**src/rtl/uc_pkg.sv**
```systemverilog
// Shared types for the universal counter: boundary modes and run/halt state.
package uc_pkg;

  typedef enum logic [1:0] {
    MODE_WRAP    = 2'b00,
    MODE_SAT     = 2'b01,
    MODE_ONESHOT = 2'b10,
    MODE_RSVD    = 2'b11
  } cnt_mode_e;

  typedef enum logic {
    ST_RUN  = 1'b0,
    ST_HALT = 1'b1
  } cnt_state_e;

endpackage

```
**src/rtl/uc_next_calc.sv**
```systemverilog
// Combinational next-count and boundary-event calculation.
module uc_next_calc
  import uc_pkg::*;
#(
  parameter int WIDTH = 8
) (
  input  logic [WIDTH-1:0] q,
  input  logic [WIDTH-1:0] step,
  input  logic [WIDTH-1:0] limit,
  input  logic             up_down,
  input  cnt_mode_e        mode,
  output logic [WIDTH-1:0] nxt,
  output logic             event_hit
);

  logic [WIDTH:0] q_x;
  logic [WIDTH:0] st_x;
  logic [WIDTH:0] lim_x;
  logic [WIDTH:0] span;
  logic [WIDTH:0] sum;
  logic [WIDTH:0] raw;

  // One extra bit keeps q+step and q+limit+1 free of overflow.
  assign q_x   = {1'b0, q};
  assign st_x  = {1'b0, step};
  assign lim_x = {1'b0, limit};
  assign span  = lim_x + 1'b1;
  assign sum   = q_x + st_x;

  always_comb begin
    raw       = q_x;
    event_hit = 1'b0;
    if (step != '0) begin
      if (up_down) begin
        event_hit = sum > lim_x;
        raw       = sum;
        if (event_hit) begin
          unique case (mode)
            MODE_SAT,
            MODE_ONESHOT: raw = lim_x;
            MODE_WRAP,
            MODE_RSVD:    raw = sum - span;
          endcase
        end
      end else begin
        event_hit = q_x < st_x;
        raw       = q_x - st_x;
        if (event_hit) begin
          unique case (mode)
            MODE_SAT,
            MODE_ONESHOT: raw = '0;
            MODE_WRAP,
            MODE_RSVD:    raw = q_x + span - st_x;
          endcase
        end
      end
    end
    nxt = raw[WIDTH-1:0];
  end

endmodule

```
**src/rtl/param_universal_counter.sv**
```systemverilog
// Parametrised up/down counter with limit, step, wrap/sat/one-shot
// boundary handling, terminal-count pulse and sticky boundary flag.
module param_universal_counter
  import uc_pkg::*;
#(
  parameter int               WIDTH     = 8,
  parameter logic [WIDTH-1:0] RESET_VAL = '0
) (
  input  logic             clk,
  input  logic             reset,
  input  logic [WIDTH-1:0] data_in,
  input  logic             load_en,
  input  logic             count_en,
  input  logic             up_down,
  input  logic [WIDTH-1:0] step,
  input  logic [WIDTH-1:0] limit,
  input  logic [1:0]       mode,
  input  logic             clr_flag,
  output logic [WIDTH-1:0] q_out,
  output logic             tc,
  output logic             wrap_flag,
  output logic             busy
);

  cnt_state_e       state;
  cnt_mode_e        md;
  logic [WIDTH-1:0] nxt;
  logic [WIDTH-1:0] clamp;
  logic             event_hit;
  logic             do_count;
  logic             fire;

  assign md       = cnt_mode_e'(mode);
  assign clamp    = (data_in > limit) ? limit : data_in;
  assign do_count = !load_en && count_en && (state == ST_RUN);
  assign fire     = do_count && event_hit;
  assign busy     = (state == ST_RUN);

  uc_next_calc #(
    .WIDTH(WIDTH)
  ) u_calc (
    .q        (q_out),
    .step     (step),
    .limit    (limit),
    .up_down  (up_down),
    .mode     (md),
    .nxt      (nxt),
    .event_hit(event_hit)
  );

  always_ff @(posedge clk) begin
    if (reset) begin
      q_out     <= RESET_VAL;
      tc        <= 1'b0;
      wrap_flag <= 1'b0;
      state     <= ST_RUN;
    end else begin
      tc <= 1'b0;
      if (load_en) begin
        q_out <= clamp;
        state <= ST_RUN;
      end else if (do_count) begin
        q_out <= nxt;
        tc    <= event_hit;
        if (event_hit && md == MODE_ONESHOT)
          state <= ST_HALT;
      end else if (state == ST_HALT && md != MODE_ONESHOT) begin
        state <= ST_RUN;
      end
      // A set on the same edge as a clear must win.
      if (fire)
        wrap_flag <= 1'b1;
      else if (clr_flag)
        wrap_flag <= 1'b0;
    end
  end

endmodule

```
**config.mk**
```make
export PLATFORM = ihp-sg13g2
export DESIGN_NAME = param_universal_counter
export DESIGN_NICKNAME = d
export VERILOG_FILES = /design/src/rtl/uc_pkg.sv /design/src/rtl/uc_next_calc.sv /design/src/rtl/param_universal_counter.sv
export SDC_FILE = /design/constraint.sdc
export NUM_CORES = 1
export LEC_CHECK = 0
export ABC_AREA = 1
export ABC_CLOCK_PERIOD_IN_PS = 2050
export BUFFER_PORTS_ARGS = -buffer_cell sg13g2_buf_2
export CAP_MARGIN = 30
export CORE_MARGIN = 20
export CORE_UTILIZATION = 45
export DETAILED_ROUTE_END_ITERATION = 12
export GPL_TIMING_DRIVEN = 1
export REMOVE_ABC_BUFFERS = 1
export SYNTH_ARGS = -nofsm -noshare
export SYNTH_HDL_FRONTEND = slang
export SYNTH_SLANG_ARGS = --single-unit
```
**constraint.sdc**
```tcl
create_clock -name clk -period 2.05 [get_ports clk]
set_input_delay 0.205 -clock clk [delete_from_list [all_inputs] [get_ports clk]]
set_output_delay 0.205 -clock clk [all_outputs]
set_load 0.02 [all_outputs]
```
# After elaboration in Yosys (flattened, before gate mapping)
# Index checks and enable logic that the tools add are counted.
# W data, S select, Z words.
# totals
input_bits	32
word_cells	54
register_bits	11
# op_classes
addsub	6
order_cmp	3
bitwise	2
reduce_logical	18
eq_ne	5
muxes	16
# ops
op	n
$mux W8	7
$pmux W8 S2	2
$sub A8 B8 Y8	3
$add A8 B8 Y9	1
$gt A9 B8 Y1	1
$add A8 B1 Y8 const B	1
$add A8 B8 Y8	1
$gt A8 B8 Y1	1
$lt A8 B8 Y1	1
$reduce_bool A2 Y1	4
$reduce_bool A8 Y1	1
$mux W1	7
$reduce_or A2 Y1	3
$logic_and A1 B1 Y1	5
$eq A2 B2 Y1 const B	2
$reduce_and A2 Y1	2
$reduce_or A3 Y1	1
$eq A2 B1 Y1 const B	1
$logic_not A2 Y1	1
$ne A2 B1 Y1 const B	1
$ne A2 B2 Y1 const B	1
$not A1 Y1	2
$logic_not A1 Y1	1

# Longest topological paths before layout
# Gate-level depths: netlist of run 1.
# logic_depth
depth_word	9
depth_mapped	24
depth_no_buf	23

# Hierarchy
# From an unflattened synthesis of run 1, not the netlist that was laid out.
# hier_totals
cells_unflattened	463
hier_area_um2	4595.8
# by_module_without_submodules
module	cells_per_inst	area_each_um2	n_inst	seq_area_each_um2
uc_next_calc	341	3126.2	1	0.0
param_universal_counter	122	1469.6	1	538.9

# Worst setup path after synthesis of run 1
# Ideal clock, no wire load.
# synth_timing
kind	register to register
start	register q_out[2]
end	register q_out[0]
required_time_ns	1.928
stages_incl_launch_ff	23
t_arrival_ns	1.706
setup_slack_ns	0.221
synth_period_minus_slack_ns	1.829
cell_sequence	dfrbpq_1 xor2_1 nand2_2 nand2_2 nand2_2 nand2_2 nand2_2 nand2_2 nand2_2 nand2_2 nand2_2 nand2_2 nand2_2 nand2_2 nand2_2 nand3_1 nand3_1 buf_8 nand2_1 nand3_1 nand2_1 nand2_2 a21oi_2
# synth_between
elab_chain_len	7
word_cells_on_any_way	9
# synth_lines
item	line_no	rtl
start, declared	param_universal_counter.sv:19	output logic [WIDTH-1:0] q_out,
start signal, assigned	param_universal_counter.sv:60	q_out <= clamp;
start signal, assigned	param_universal_counter.sv:63	q_out <= nxt;
$add A8 B8 Y9	uc_next_calc.sv:28	assign sum = q_x + st_x;
$gt A9 B8 Y1	uc_next_calc.sv:35	event_hit = sum > lim_x;
$mux W8	uc_next_calc.sv:37	if (event_hit) begin
$mux W8 (*)	uc_next_calc.sv:34	if (up_down) begin
$mux W8 (*)	uc_next_calc.sv:33	if (step != '0) begin
$mux W8 (*)	param_universal_counter.sv:62	end else if (do_count) begin
$mux W8 (*)	param_universal_counter.sv:59	if (load_en) begin
# Every way passes the cells marked *; elsewhere a longest branch is shown, timed or not. The select of a mux whose other input is x is not followed.
# A chain may end at the register's enable or synchronous reset.

# Worst setup path after layout of run 1
# layout_timing
start	register q_out[1]
end	register q_out[7]
# layout_between
elab_chain_len	8
word_cells_on_any_way	15
# layout_lines
item	line_no
$add A8 B8 Y8 / $add A8 B8 Y9 (equally long branches)	uc_next_calc.sv:53, uc_next_calc.sv:28
$sub A8 B8 Y8 (on tied branches)	uc_next_calc.sv:53, uc_next_calc.sv:42
$pmux W8 S2 (on tied branches)	uc_next_calc.sv:49, uc_next_calc.sv:38
$mux W8 (on tied branches)	uc_next_calc.sv:48, uc_next_calc.sv:37
$mux W8 (*)	uc_next_calc.sv:34
$mux W8 (*)	uc_next_calc.sv:33
$mux W8 (*)	param_universal_counter.sv:62
$mux W8 (*)	param_universal_counter.sv:59
# Marks and branches as above.

==> results.toml, run 1 <==
[run_status]
run_status = "complete, no violations"

[synth]
share_of_the_synthesized_area_in_compound_gates_ao_oa_aoi_oai_pct = 17.53
yosysWarningCount = 1
post_synth_num_cell_types = 30
synth.ff_latch_count = 11
synth.largest_area_cell = "sg13g2_nand2_1"
synth_xor_xnor_area_share_pct = 17.07
synth_simple_gate_area_share_pct = 44.28
post_synth_inst_count = 411
synth_comb_area_leader = "simple AND/OR/NAND/NOR gates"
synth-seq-area-share_pct = 12.67
synthDominantCellAreaShare_pct = 15.53
netlist_area_um2 = 4253
netlist_top_cells_area = "sg13g2_nand2_1 16%, sg13g2_dfrbpq_1 13%, sg13g2_xnor2_1 12%"
yosys-mux-area-fraction_pct = 0
syn_area_per_cell_um2 = 10.35

[worst_setup_path]
worst_ep_required_time_ns = 2.12
crit_path_frequent_cell = "sg13g2_nand2_1"
end_kind = "register"
critical_path.max_stage_delay_ns = 0.23
timing.rr.end = "q_out[7]$_SDFFE_PP0P_"
crit_path_start_kind = "register"
timing.setup.critical_path_class = "register to register"
timing.critical_path.fanout_max = 5
ff2ff_path_depth = 21
worst_path_max_delay_cell = "sg13g2_dfrbpq_2"
r2r_slack_ns = 0.10
critical_path.cell_chain = "xnor2_1, buf_2, buf_1, xnor2_1, nand2_2, a21oi_2, o21ai_1, nand2_1, nand2_2, nand2_1, nand2_2, nand2_1, nand2_2, nand2_2, nand2_1, xor2_1, o21ai_1, nand2_1, nand2_1, nor2_2, nor2_2"
worst_r2r_startpoint = "q_out[1]$_SDFFE_PP0P_"
crit_path_dat_ns = 2.02

[drt]
drt-initial-drc-count = 144
num_vias = 2865
antenna_left = 0
avgRoutedWirePerCell_um = 21.06
detail_route.drc_violations = 0
firstDrtPassIters = 4
post_drt_via_cell_ratio = 5.468
wirelength_um = 11040

[worst_hold_path]
hp-class = "input pin to register"
min_delay_path_depth = 2
hold_start = "reset"
holdPathEnd = "wrap_flag$_SDFFE_PP0P_"

[clock_tree]
cts-buffers-inserted = 3
clockBufferDepth = 2
cts_num_sinks = 11
tritoncts = "done"
cts_root_buf = "sg13g2_buf_4"
worst_setup_hold_path_clk_slew_ns = 0.06
clk_latency_worst_skew_pair_ns = 0.19
cts_htree_levels = 1

[floorplanning]
core_region_area_um2 = 9163
ioPinCount = 43
rows = 25
dieArea_um2 = 18830
total_number_of_tap_cells = 0
die_x_um = 137.2
chipHeight_um = 137.2
initial_utilization_pct = 46.42

[timing]
hold_violations = 0
final_max_slew_viol_count = 0
final_critical_delay_including_setup_and_external_delays_ns = 1.950
rsz0062_at_grt = "yes"
postLayoutSetupSlackWorst_ns = 0.1001
report.final.setup_viol = 0
layout_worst_path_cycle_share_pct = 95.12
fmax_mhz = 512.9
final.hold.worst_slack_ns = 0.1595
worst_pin_slew_ns = 0.2532
timing.clock.skew_ns = 0.006206
max_fanout_violation_count = 0
slew_headroom_pct = 89.90

[grt]
globalRouteTotalUtil_pct = 7.663
grt_start_max_net_pins = 9
globalRoute.totalOverflow = 0
global_route_wire_length_before_repair_um = 16870
number_of_global_route_vias_before_repair = 2832
grt_antenna_before_repair = 0

[place]
area_after_dpl_um2 = 4928
place.gp.congestion = 0.5247
dp_worst_setup_slack_ns = -0.09825
dp.final_hpwl_um = 8961
buffer_ports.inserted = 42

[finish]
finish.instance_area_um2 = 5253
nNetsFinal = 557
diodes = 0
syn_to_final_growth_pct = 23.51
post_route_cells_drive_above_1_share_pct = 24.05

[power_and_ir_drop]
irDropWorstVdd_v = 0.002316
cellPowerDensity_nw_per_um2 = 265.7
cellLeakagePower_nw = 257.3

[flow_run]
max-cap-violations = 0
-- layer usage --
layer | global-route usage (%) | wire, um
Metal2 | 18.55 | 5803
Metal5 | 0 | 0
Metal4 | 0.02463 | 307
Metal3 | 12.77 | 4925
-- flip-flops by register name (all words and copies together) (netlist names) --
register and cells:
state 1, tc 1, wrap_flag 1, q_out 8
-- cell type report --
cell class | count | area [um2]
clock buffer | 3 | 43.55
sequential | 11 | 542.5
clock inverter | 1 | 5.443
inverter | 41 | 230.4
tie | 11 | 79.83
fill | 613 | 3910
multi-input combinational | 349 | 3438
timing repair buffer | 108 | 912.6
-- cell usage in the layout, fill, tap and decap left out, types with 9 or more instances in the layout --
master / synthesis / final
sg13g2_dfrbpq_1: 11 / 9
sg13g2_nand2b_1: 14 / 14
sg13g2_nand2_2: 33 / 45
sg13g2_o21ai_1: 38 / 38
sg13g2_xor2_1: 15 / 15
sg13g2_buf_2: 1 / 49
sg13g2_inv_1: 38 / 38
sg13g2_xnor2_1: 35 / 35
sg13g2_nand2_1: 91 / 79
sg13g2_nor2_1: 27 / 25
sg13g2_tiehi: 1 / 11
sg13g2_a21oi_1: 34 / 30
sg13g2_nand3_1: 27 / 27
sg13g2_buf_1: 4 / 56
-- critical path, delay by kind of cell, from the launching register on --
kind / cells / cell delay (ns)
AOI/OAI and AO/OA: 3 / 0.30
xor gates and xnor gates: 3 / 0.35
buffers and inverters: 2 / 0.20
DFF: 1 / 0.23
and+or+nand+nor: 13 / 0.77
-- repair_timing --
| item | in CTS | in global routing |
|---|---|---|
| hold buffers | 0 | 0 |
| pin swaps | 0 | 18 |
| setup buffers | 0 | 23 |
| gates resized for setup | 2 | 26 |
| gates cloned | 0 | 0 |
| endpoints found under the setup margin | 6 | 11 |
| endpoints found under the hold margin | 0 | 0 |
-- worst max-delay path by stage --
stage / from / end / slack [ns] / cells past startpoint
6_report: q_out[1]$_SDFFE_PP0P_ / q_out[7]$_SDFFE_PP0P_ / 0.10 / 21
5_1_grt: q_out[0]$_SDFFE_PP0P_ / q_out[7]$_SDFFE_PP0P_ / -0.06 / 22
4_1_cts: q_out[0]$_SDFFE_PP0P_ / q_out[2]$_SDFFE_PP0P_ / 0.03 / 21
3_5_place_dp: step[2] / q_out[5]$_SDFFE_PP0P_ / -0.1 / 23
3_3_place_gp: step[2] / q_out[5]$_SDFFE_PP0P_ / -0.05 / 23
2_1_floorplan: q_out[2]$_SDFFE_PP0P_ / q_out[7]$_SDFFE_PP0P_ / 0.13 / 21
-- stage by stage --
step / cells / TNS (ns) / utilization (%) / total power, mW
floorplan: 412 / 0 / - / 0.9368
global placement: 498 / -0.09245 / 53.78 / 1.173
detailed placement: 498 / -0.4509 / 53.78 / 1.181
CTS: 502 / 0 / 54.40 / 1.313
global route: 524 / -0.3747 / 57.33 / 1.508
finish: 524 / 0 / 57.33 / 1.395
-- logic make-up (layout without fill, tap and decap cells) --
group	Yosys count	in the layout
compound gates	79	79
flops	11	11
other cells	1	11
xor+xnor	50	50
simple gates	220	220
buf+inv	50	153
-- synthesized netlist by cell type --
cell type,instances
sg13g2_a21o_1,1
sg13g2_a21oi_1,34
sg13g2_a21oi_2,4
sg13g2_a22oi_1,2
sg13g2_and2_1,2
sg13g2_and3_1,1
sg13g2_buf_1,4
sg13g2_buf_2,1
sg13g2_buf_4,1
sg13g2_buf_8,3
sg13g2_dfrbpq_1,11
sg13g2_inv_1,38
sg13g2_inv_2,3
sg13g2_nand2_1,91
sg13g2_nand2_2,33
sg13g2_nand2b_1,14
sg13g2_nand2b_2,2
sg13g2_nand3_1,27
sg13g2_nand3b_1,1
sg13g2_nand4_1,5
sg13g2_nor2_1,27
sg13g2_nor2_2,6
sg13g2_nor2b_1,2
sg13g2_nor3_1,5
sg13g2_nor4_1,2
sg13g2_o21ai_1,38
sg13g2_or2_1,2
sg13g2_tiehi,1
sg13g2_xnor2_1,35
sg13g2_xor2_1,15
-- power breakdown --
group / internal [mW] / switching [mW]
combinational: 0.404 / 0.534
sequential: 0.317 / 0.0159
clock: 0.0559 / 0.0684
(Power assumes the default switching activity.)
==> inputs of run 2 (changes only) <==
Settings changed: CORE_ASPECT_RATIO set to 1.2, CTS_CLUSTER_SIZE set to 8.
==> run 2 against run 1 <==
Effect of this change: global-route usage barely moved; clock power barely moved; die area rose by 0.17%; sequential share of layout area rose by 0.45 points; via count fell by 4.0%; sequential power barely moved; clock-buffer cell count did not move; hold slack improved by 0.0031 ns; cell count fell by 4.4%; utilization fell by 1.5 points; flip-flop and latch count did not move.
==> results.toml, run 2 (synthesis results as in run 1) <==
[worst_setup_path]
timing.critical_path.fanout_max = 5
timing.setup.critical_path_class = "register to register"
ff2ff_path_depth = 23
crit_path_dat_ns = 2.00
setup.worst_path.end = "q_out[7]$_SDFFE_PP0P_"
critical_path.cell_chain = "buf_2, nor2_2, o21ai_1, nand2_2, nand2_2, nand2_2, nand2_2, nand2_2, nand2_2, nand2_2, nand2_2, nand2_2, nand3_1, nand2_2, nand2_2, nand3_1, nand3_1, buf_2, o21ai_1, nor2_2, nor2_2, nor2_2, nor2_2"
timing.critical_path.from = "q_out[1]$_SDFFE_PP0P_"
timing.rr.end = "q_out[7]$_SDFFE_PP0P_"
worst_r2r_startpoint = "q_out[1]$_SDFFE_PP0P_"
crit_path_frequent_cell = "sg13g2_nand2_2"
worst_ep_required_time_ns = 2.11
crit_path_start_kind = "register"
end_kind = "register"
critical_path.max_stage_delay_ns = 0.23
r2r_slack_ns = 0.12
worst_path_max_delay_cell = "sg13g2_dfrbpq_2"

[drt]
wirelength_um = 10460
num_vias = 2751
post_drt_via_cell_ratio = 5.491
detail_route.drc_violations = 0
antenna_left = 0
firstDrtPassIters = 4
drt-initial-drc-count = 168
avgRoutedWirePerCell_um = 20.87

[finish]
fillerInstances = 589
layout.cells.most_common_list = "84 x sg13g2_nand2_1, 47 x sg13g2_buf_2, 40 x sg13g2_nand2_2, 39 x sg13g2_inv_1, 38 x sg13g2_o21ai_1"
post_route_cells_drive_above_1_share_pct = 22.55
largest-register = "q_out"
syn_to_final_growth_pct = 18.30
nNetsFinal = 534
diodes = 0
final_core_occ_pct = 55.82
layout.cells.most_common = "sg13g2_nand2_1"
largest_reg_flops = 8

[floorplanning]
initial_utilization_pct = 47.18
ioPinCount = 43
dieArea_um2 = 18860
rows = 27
core_region_area_um2 = 9014
chipHeight_um = 146.5
die_x_um = 128.7
total_number_of_tap_cells = 0

[timing]
max_fanout_violation_count = 0
final_critical_delay_including_setup_and_external_delays_ns = 1.933
timing.clock.skew_ns = 0.01147
slew_headroom_pct = 88.81
layout_worst_path_cycle_share_pct = 94.27
report.final.setup_viol = 0
worst_pin_slew_ns = 0.2805
hold_violations = 0
rsz0062_at_grt = "yes"
postLayoutSetupSlackWorst_ns = 0.1174
final_max_slew_viol_count = 0
fmax_mhz = 517.4

[place]
place.gp.congestion = 0.5003
buffer_ports.inserted = 42
dp.final_hpwl_um = 8892
dp_worst_setup_slack_ns = 0.03988

[clock_tree]
cts_num_sinks = 11
worst_setup_hold_path_clk_slew_ns = 0.06
cts-buffers-inserted = 3
cts_hold_buf = 0
cts_htree_levels = 1
clockBufferDepth = 2
clk_latency_worst_skew_pair_ns = 0.19
cts_root_buf = "sg13g2_buf_4"
tritoncts = "done"

[worst_hold_path]
hp-class = "input pin to register"

[grt]
global_route_wire_length_before_repair_um = 16480
globalRouteTotalUtil_pct = 7.664
grt_antenna_before_repair = 0
number_of_global_route_vias_before_repair = 2731
grt_start_max_net_pins = 9
globalRoute.totalOverflow = 0

[power_and_ir_drop]
irDropWorstVdd_v = 0.004763
cellLeakagePower_nw = 263.8
cellPowerDensity_nw_per_um2 = 265.2

[flow_run]
max-cap-violations = 0

[run_status]
run_status = "complete, no violations"
## run 2: changes by cell type in the layout (fill, tap and decap cells not counted), sizes merged
cell / previous run / this run
buf: 111 / 88
## run 2: repair_timing
action	CTS	global route
resized for setup	0	18
setup buffers	0	4
endpoints found under the setup margin	0	10
## run 2: area by class of cell
cell class	instances	area, um2	share of cell area, %
Timing Repair Buffer	85	734.8	14.61
Inverter	41	228.6	4.544
Sequential cell	11	542.5	10.78
Clock buffer	3	43.55	0.8655
Tie cell	11	79.83	1.587
Multi-Input combinational cell	349	3397	67.51
Clock inverter	1	5.443	0.1082
## run 2: how the worst min path moves through the flow
stage / endpoint / cells after the start / from / slack, ns
after CTS: tc$_SDFF_PP0_ / 2 / reset / 0.16
after floorplan: wrap_flag$_SDFFE_PP0P_ / 1 / reset / 0.26
after global placement: wrap_flag$_SDFFE_PP0P_ / 2 / wrap_flag$_SDFFE_PP0P_ / 0.29
final: wrap_flag$_SDFFE_PP0P_ / 2 / reset / 0.16
after detailed placement: wrap_flag$_SDFFE_PP0P_ / 2 / wrap_flag$_SDFFE_PP0P_ / 0.30
after global routing: tc$_SDFF_PP0_ / 2 / reset / 0.16
## run 2: power by group
group | switching (mW) | internal, mW
Clock | 0.0666 | 0.0558
Combinational | 0.513 | 0.366
Sequential | 0.0158 | 0.317
## run 2: critical path: cells and delay by family, from the launching register on
family / cells / cell delay (ns)
DFF: 1 / 0.23
and+or+nand+nor: 19 / 1.18
AOI/OAI and AO/OA: 2 / 0.20
buffers and inverters: 2 / 0.21
## run 2: through the flow
| step | hold WS, ns | power (mW) | TNS, ns | instances | instance area (um2) |
|---|---|---|---|---|---|
| after floorplan | 0.2577 | 0.9368 | 0 | 412 | 4202 |
| after global placement | 0.2903 | 1.168 | 0 | 493 | 4899 |
| after detailed placement | 0.3026 | 1.179 | 0 | 493 | 4899 |
| after CTS | 0.1566 | 1.311 | 0 | 497 | 4948 |
| after global routing | 0.1645 | 1.444 | -0.1039 | 501 | 5031 |
| final | 0.1626 | 1.334 | 0 | 501 | 5031 |
## run 2: layer usage
layer | up-vias | track usage (%) | wire length, um
Metal5 | - | 0 | 0
Metal4 | 0 | 0 | 370
Metal3 | 54 | 12.19 | 4429
Metal2 | 1197 | 19.13 | 5654
Metal1 | 1500 | - | -
==> inputs of run 3 (changes only) <==
Settings changed: ABC_CLOCK_PERIOD_IN_PS 2050 to 2300.
Clock period 2.05 ns to 2.3 ns, I/O delays scaled along.
==> run 3 against run 2 <==
Effect of this change: clock power down 21%; routed wire length decreased by 2.7%; register-to-register slack better by 0.11 ns; largest power group unchanged; highest routed layer is now Metal5.
==> results.toml, run 3 (synthesis results as in run 1) <==
[run_status]
run_status = "complete, no violations"

[finish]
syn_to_final_growth_pct = 12.54
multi_input_comb_area_um2 = 3358
final_core_occ_pct = 53.10
diodes = 0
layout.cells.most_common = "sg13g2_nand2_1"
seqCellArea_um2 = 538.9
largest_reg_flops = 8
layout.cells.most_common_list = "91 x sg13g2_nand2_1, 45 x sg13g2_buf_2, 39 x sg13g2_inv_1, 38 x sg13g2_o21ai_1, 35 x sg13g2_xnor2_1"
largest-register = "q_out"
post_route_cells_drive_above_1_share_pct = 20.29
nNetsFinal = 511
fillerInstances = 597

[floorplanning]
chipHeight_um = 146.5
total_number_of_tap_cells = 0
ioPinCount = 43
die_x_um = 128.7
rows = 27
initial_utilization_pct = 47.18
dieArea_um2 = 18860
core_region_area_um2 = 9014

[timing]
final_max_slew_viol_count = 0
worst_pin_slew_ns = 0.3374
fmax_mhz = 481.6
final_critical_delay_including_setup_and_external_delays_ns = 2.076
max_fanout_violation_count = 0
hold_violations = 0
layout_worst_path_cycle_share_pct = 90.27
slew_headroom_pct = 86.55
timing.clock.skew_ns = 0.006590
report.final.setup_viol = 0

[worst_setup_path]
setup.worst_path.end = "q_out[7]$_SDFFE_PP0P_"
end_kind = "register"
worst_ep_required_time_ns = 2.36
timing.setup.critical_path_class = "register to register"
crit_path_start_kind = "register"
worst_r2r_startpoint = "q_out[1]$_SDFFE_PP0P_"
crit_path_dat_ns = 2.13
timing.critical_path.fanout_max = 5
ff2ff_path_depth = 23
timing.rr.end = "q_out[7]$_SDFFE_PP0P_"
r2r_slack_ns = 0.22
timing.critical_path.from = "q_out[1]$_SDFFE_PP0P_"

[drt]
post_drt_via_cell_ratio = 5.628
avgRoutedWirePerCell_um = 21.28
detail_route.drc_violations = 0
wl_metal4_um = 331
metal3_length_um = 4438
num_vias = 2690
drt-initial-drc-count = 157
firstDrtPassIters = 4
wirelength_um = 10170
wl_metal2_um = 5376
antenna_left = 0

[power_and_ir_drop]
final_total_power_mw = 1.133
irDropWorstVdd_v = 0.004019
cellLeakagePower_nw = 275.8
cellPowerDensity_nw_per_um2 = 236.8

[clock_tree]
cts_num_sinks = 11
cts-buffers-inserted = 3
tritoncts = "done"
clk_latency_worst_skew_pair_ns = 0.18
cts_htree_levels = 1
cts_hold_buf = 0
worst_setup_hold_path_clk_slew_ns = 0.05
cts_root_buf = "sg13g2_buf_4"
clockBufferDepth = 2

[worst_hold_path]
hp-class = "input pin to register"

[grt]
grt_antenna_before_repair = 0
global_route_wire_length_before_repair_um = 16090
globalRouteTotalUtil_pct = 7.453
grt_start_max_net_pins = 9
globalRoute.totalOverflow = 0
number_of_global_route_vias_before_repair = 2711

[place]
buffer_ports.inserted = 42
dp.final_hpwl_um = 8669
place.gp.congestion = 0.5080

[flow_run]
max-cap-violations = 0
run 3: cell types whose count changed in the layout (fill, tap and decap cells not counted), sizes merged:
cell | previous run | this run
buf | 88 | 65
run 3: what timing repair did:
item                       CTS  global route
setup buffers                0             3
setup endpoints to repair    0             7
gates resized for setup      0             3
run 3: through the flow:
stage	instances	setup TNS (ns)	hold slack, ns	area (um2)	setup slack, ns
2_1_floorplan	412	0	0.2827	4202	0.3771
3_3_place_gp	471	0	0.2915	4708	0.1639
3_5_place_dp	471	0	0.3002	4708	0.1371
4_1_cts	475	0	0.1840	4757	0.2054
5_1_grt	478	-0.01524	0.1865	4786	-0.009204
6_report	478	0	0.1925	4786	0.2237
run 3: worst min path at each step:
stage / to / cells past startpoint / start / slack (ns)
after floorplan: wrap_flag$_SDFFE_PP0P_ / 1 / reset / 0.28
after global placement: wrap_flag$_SDFFE_PP0P_ / 2 / wrap_flag$_SDFFE_PP0P_ / 0.29
after detailed placement: wrap_flag$_SDFFE_PP0P_ / 2 / wrap_flag$_SDFFE_PP0P_ / 0.30
after CTS: tc$_SDFF_PP0_ / 2 / reset / 0.18
after global routing: tc$_SDFF_PP0_ / 2 / reset / 0.19
final: wrap_flag$_SDFFE_PP0P_ / 2 / reset / 0.19
run 3: area by class of cell:
class / count / share of cell area (%)
Timing Repair Buffer: 62 / 11.11
Clock buffer: 3 / 0.9098
Inverter: 41 / 4.776
Sequential cell: 11 / 11.26
Clock inverter: 1 / 0.1137
Multi-Input combinational cell: 349 / 70.17
Tie cell: 11 / 1.668
run 3: layer usage:
layer	part of all wire [%]	global-route usage, %
Metal5	0.25	0
Metal4	3.3	0
Metal3	44	12.22
Metal2	53	18.14
run 3: power breakdown:
part | switching [mW] | internal [mW]
logic | 0.445 | 0.294
registers | 0.0150 | 0.282
clock network | 0.0480 | 0.0494
total | 0.508 | 0.625
run 3: worst max-delay path: stages (launching register included):
cell and delay [ns]:
sg13g2_dfrbpq_1 0.21, sg13g2_buf_1 0.14, sg13g2_nand2_1 0.11, sg13g2_o21ai_1 0.08, sg13g2_nand2_2 0.11, sg13g2_nand2_2 0.06, sg13g2_nand2_2 0.05, sg13g2_nand2_2 0.05
sg13g2_nand2_2 0.07, sg13g2_nand2_2 0.04, sg13g2_nand2_2 0.08, sg13g2_nand2_2 0.04, sg13g2_nand2_2 0.07, sg13g2_nand3_1 0.10, sg13g2_nand2_2 0.07, sg13g2_nand2_2 0.03
sg13g2_nand3_1 0.14, sg13g2_nand3_1 0.09, sg13g2_buf_2 0.13, sg13g2_o21ai_1 0.07, sg13g2_nor2_2 0.08, sg13g2_nor2_2 0.04, sg13g2_nor2_2 0.06, sg13g2_nor2_2 0.03
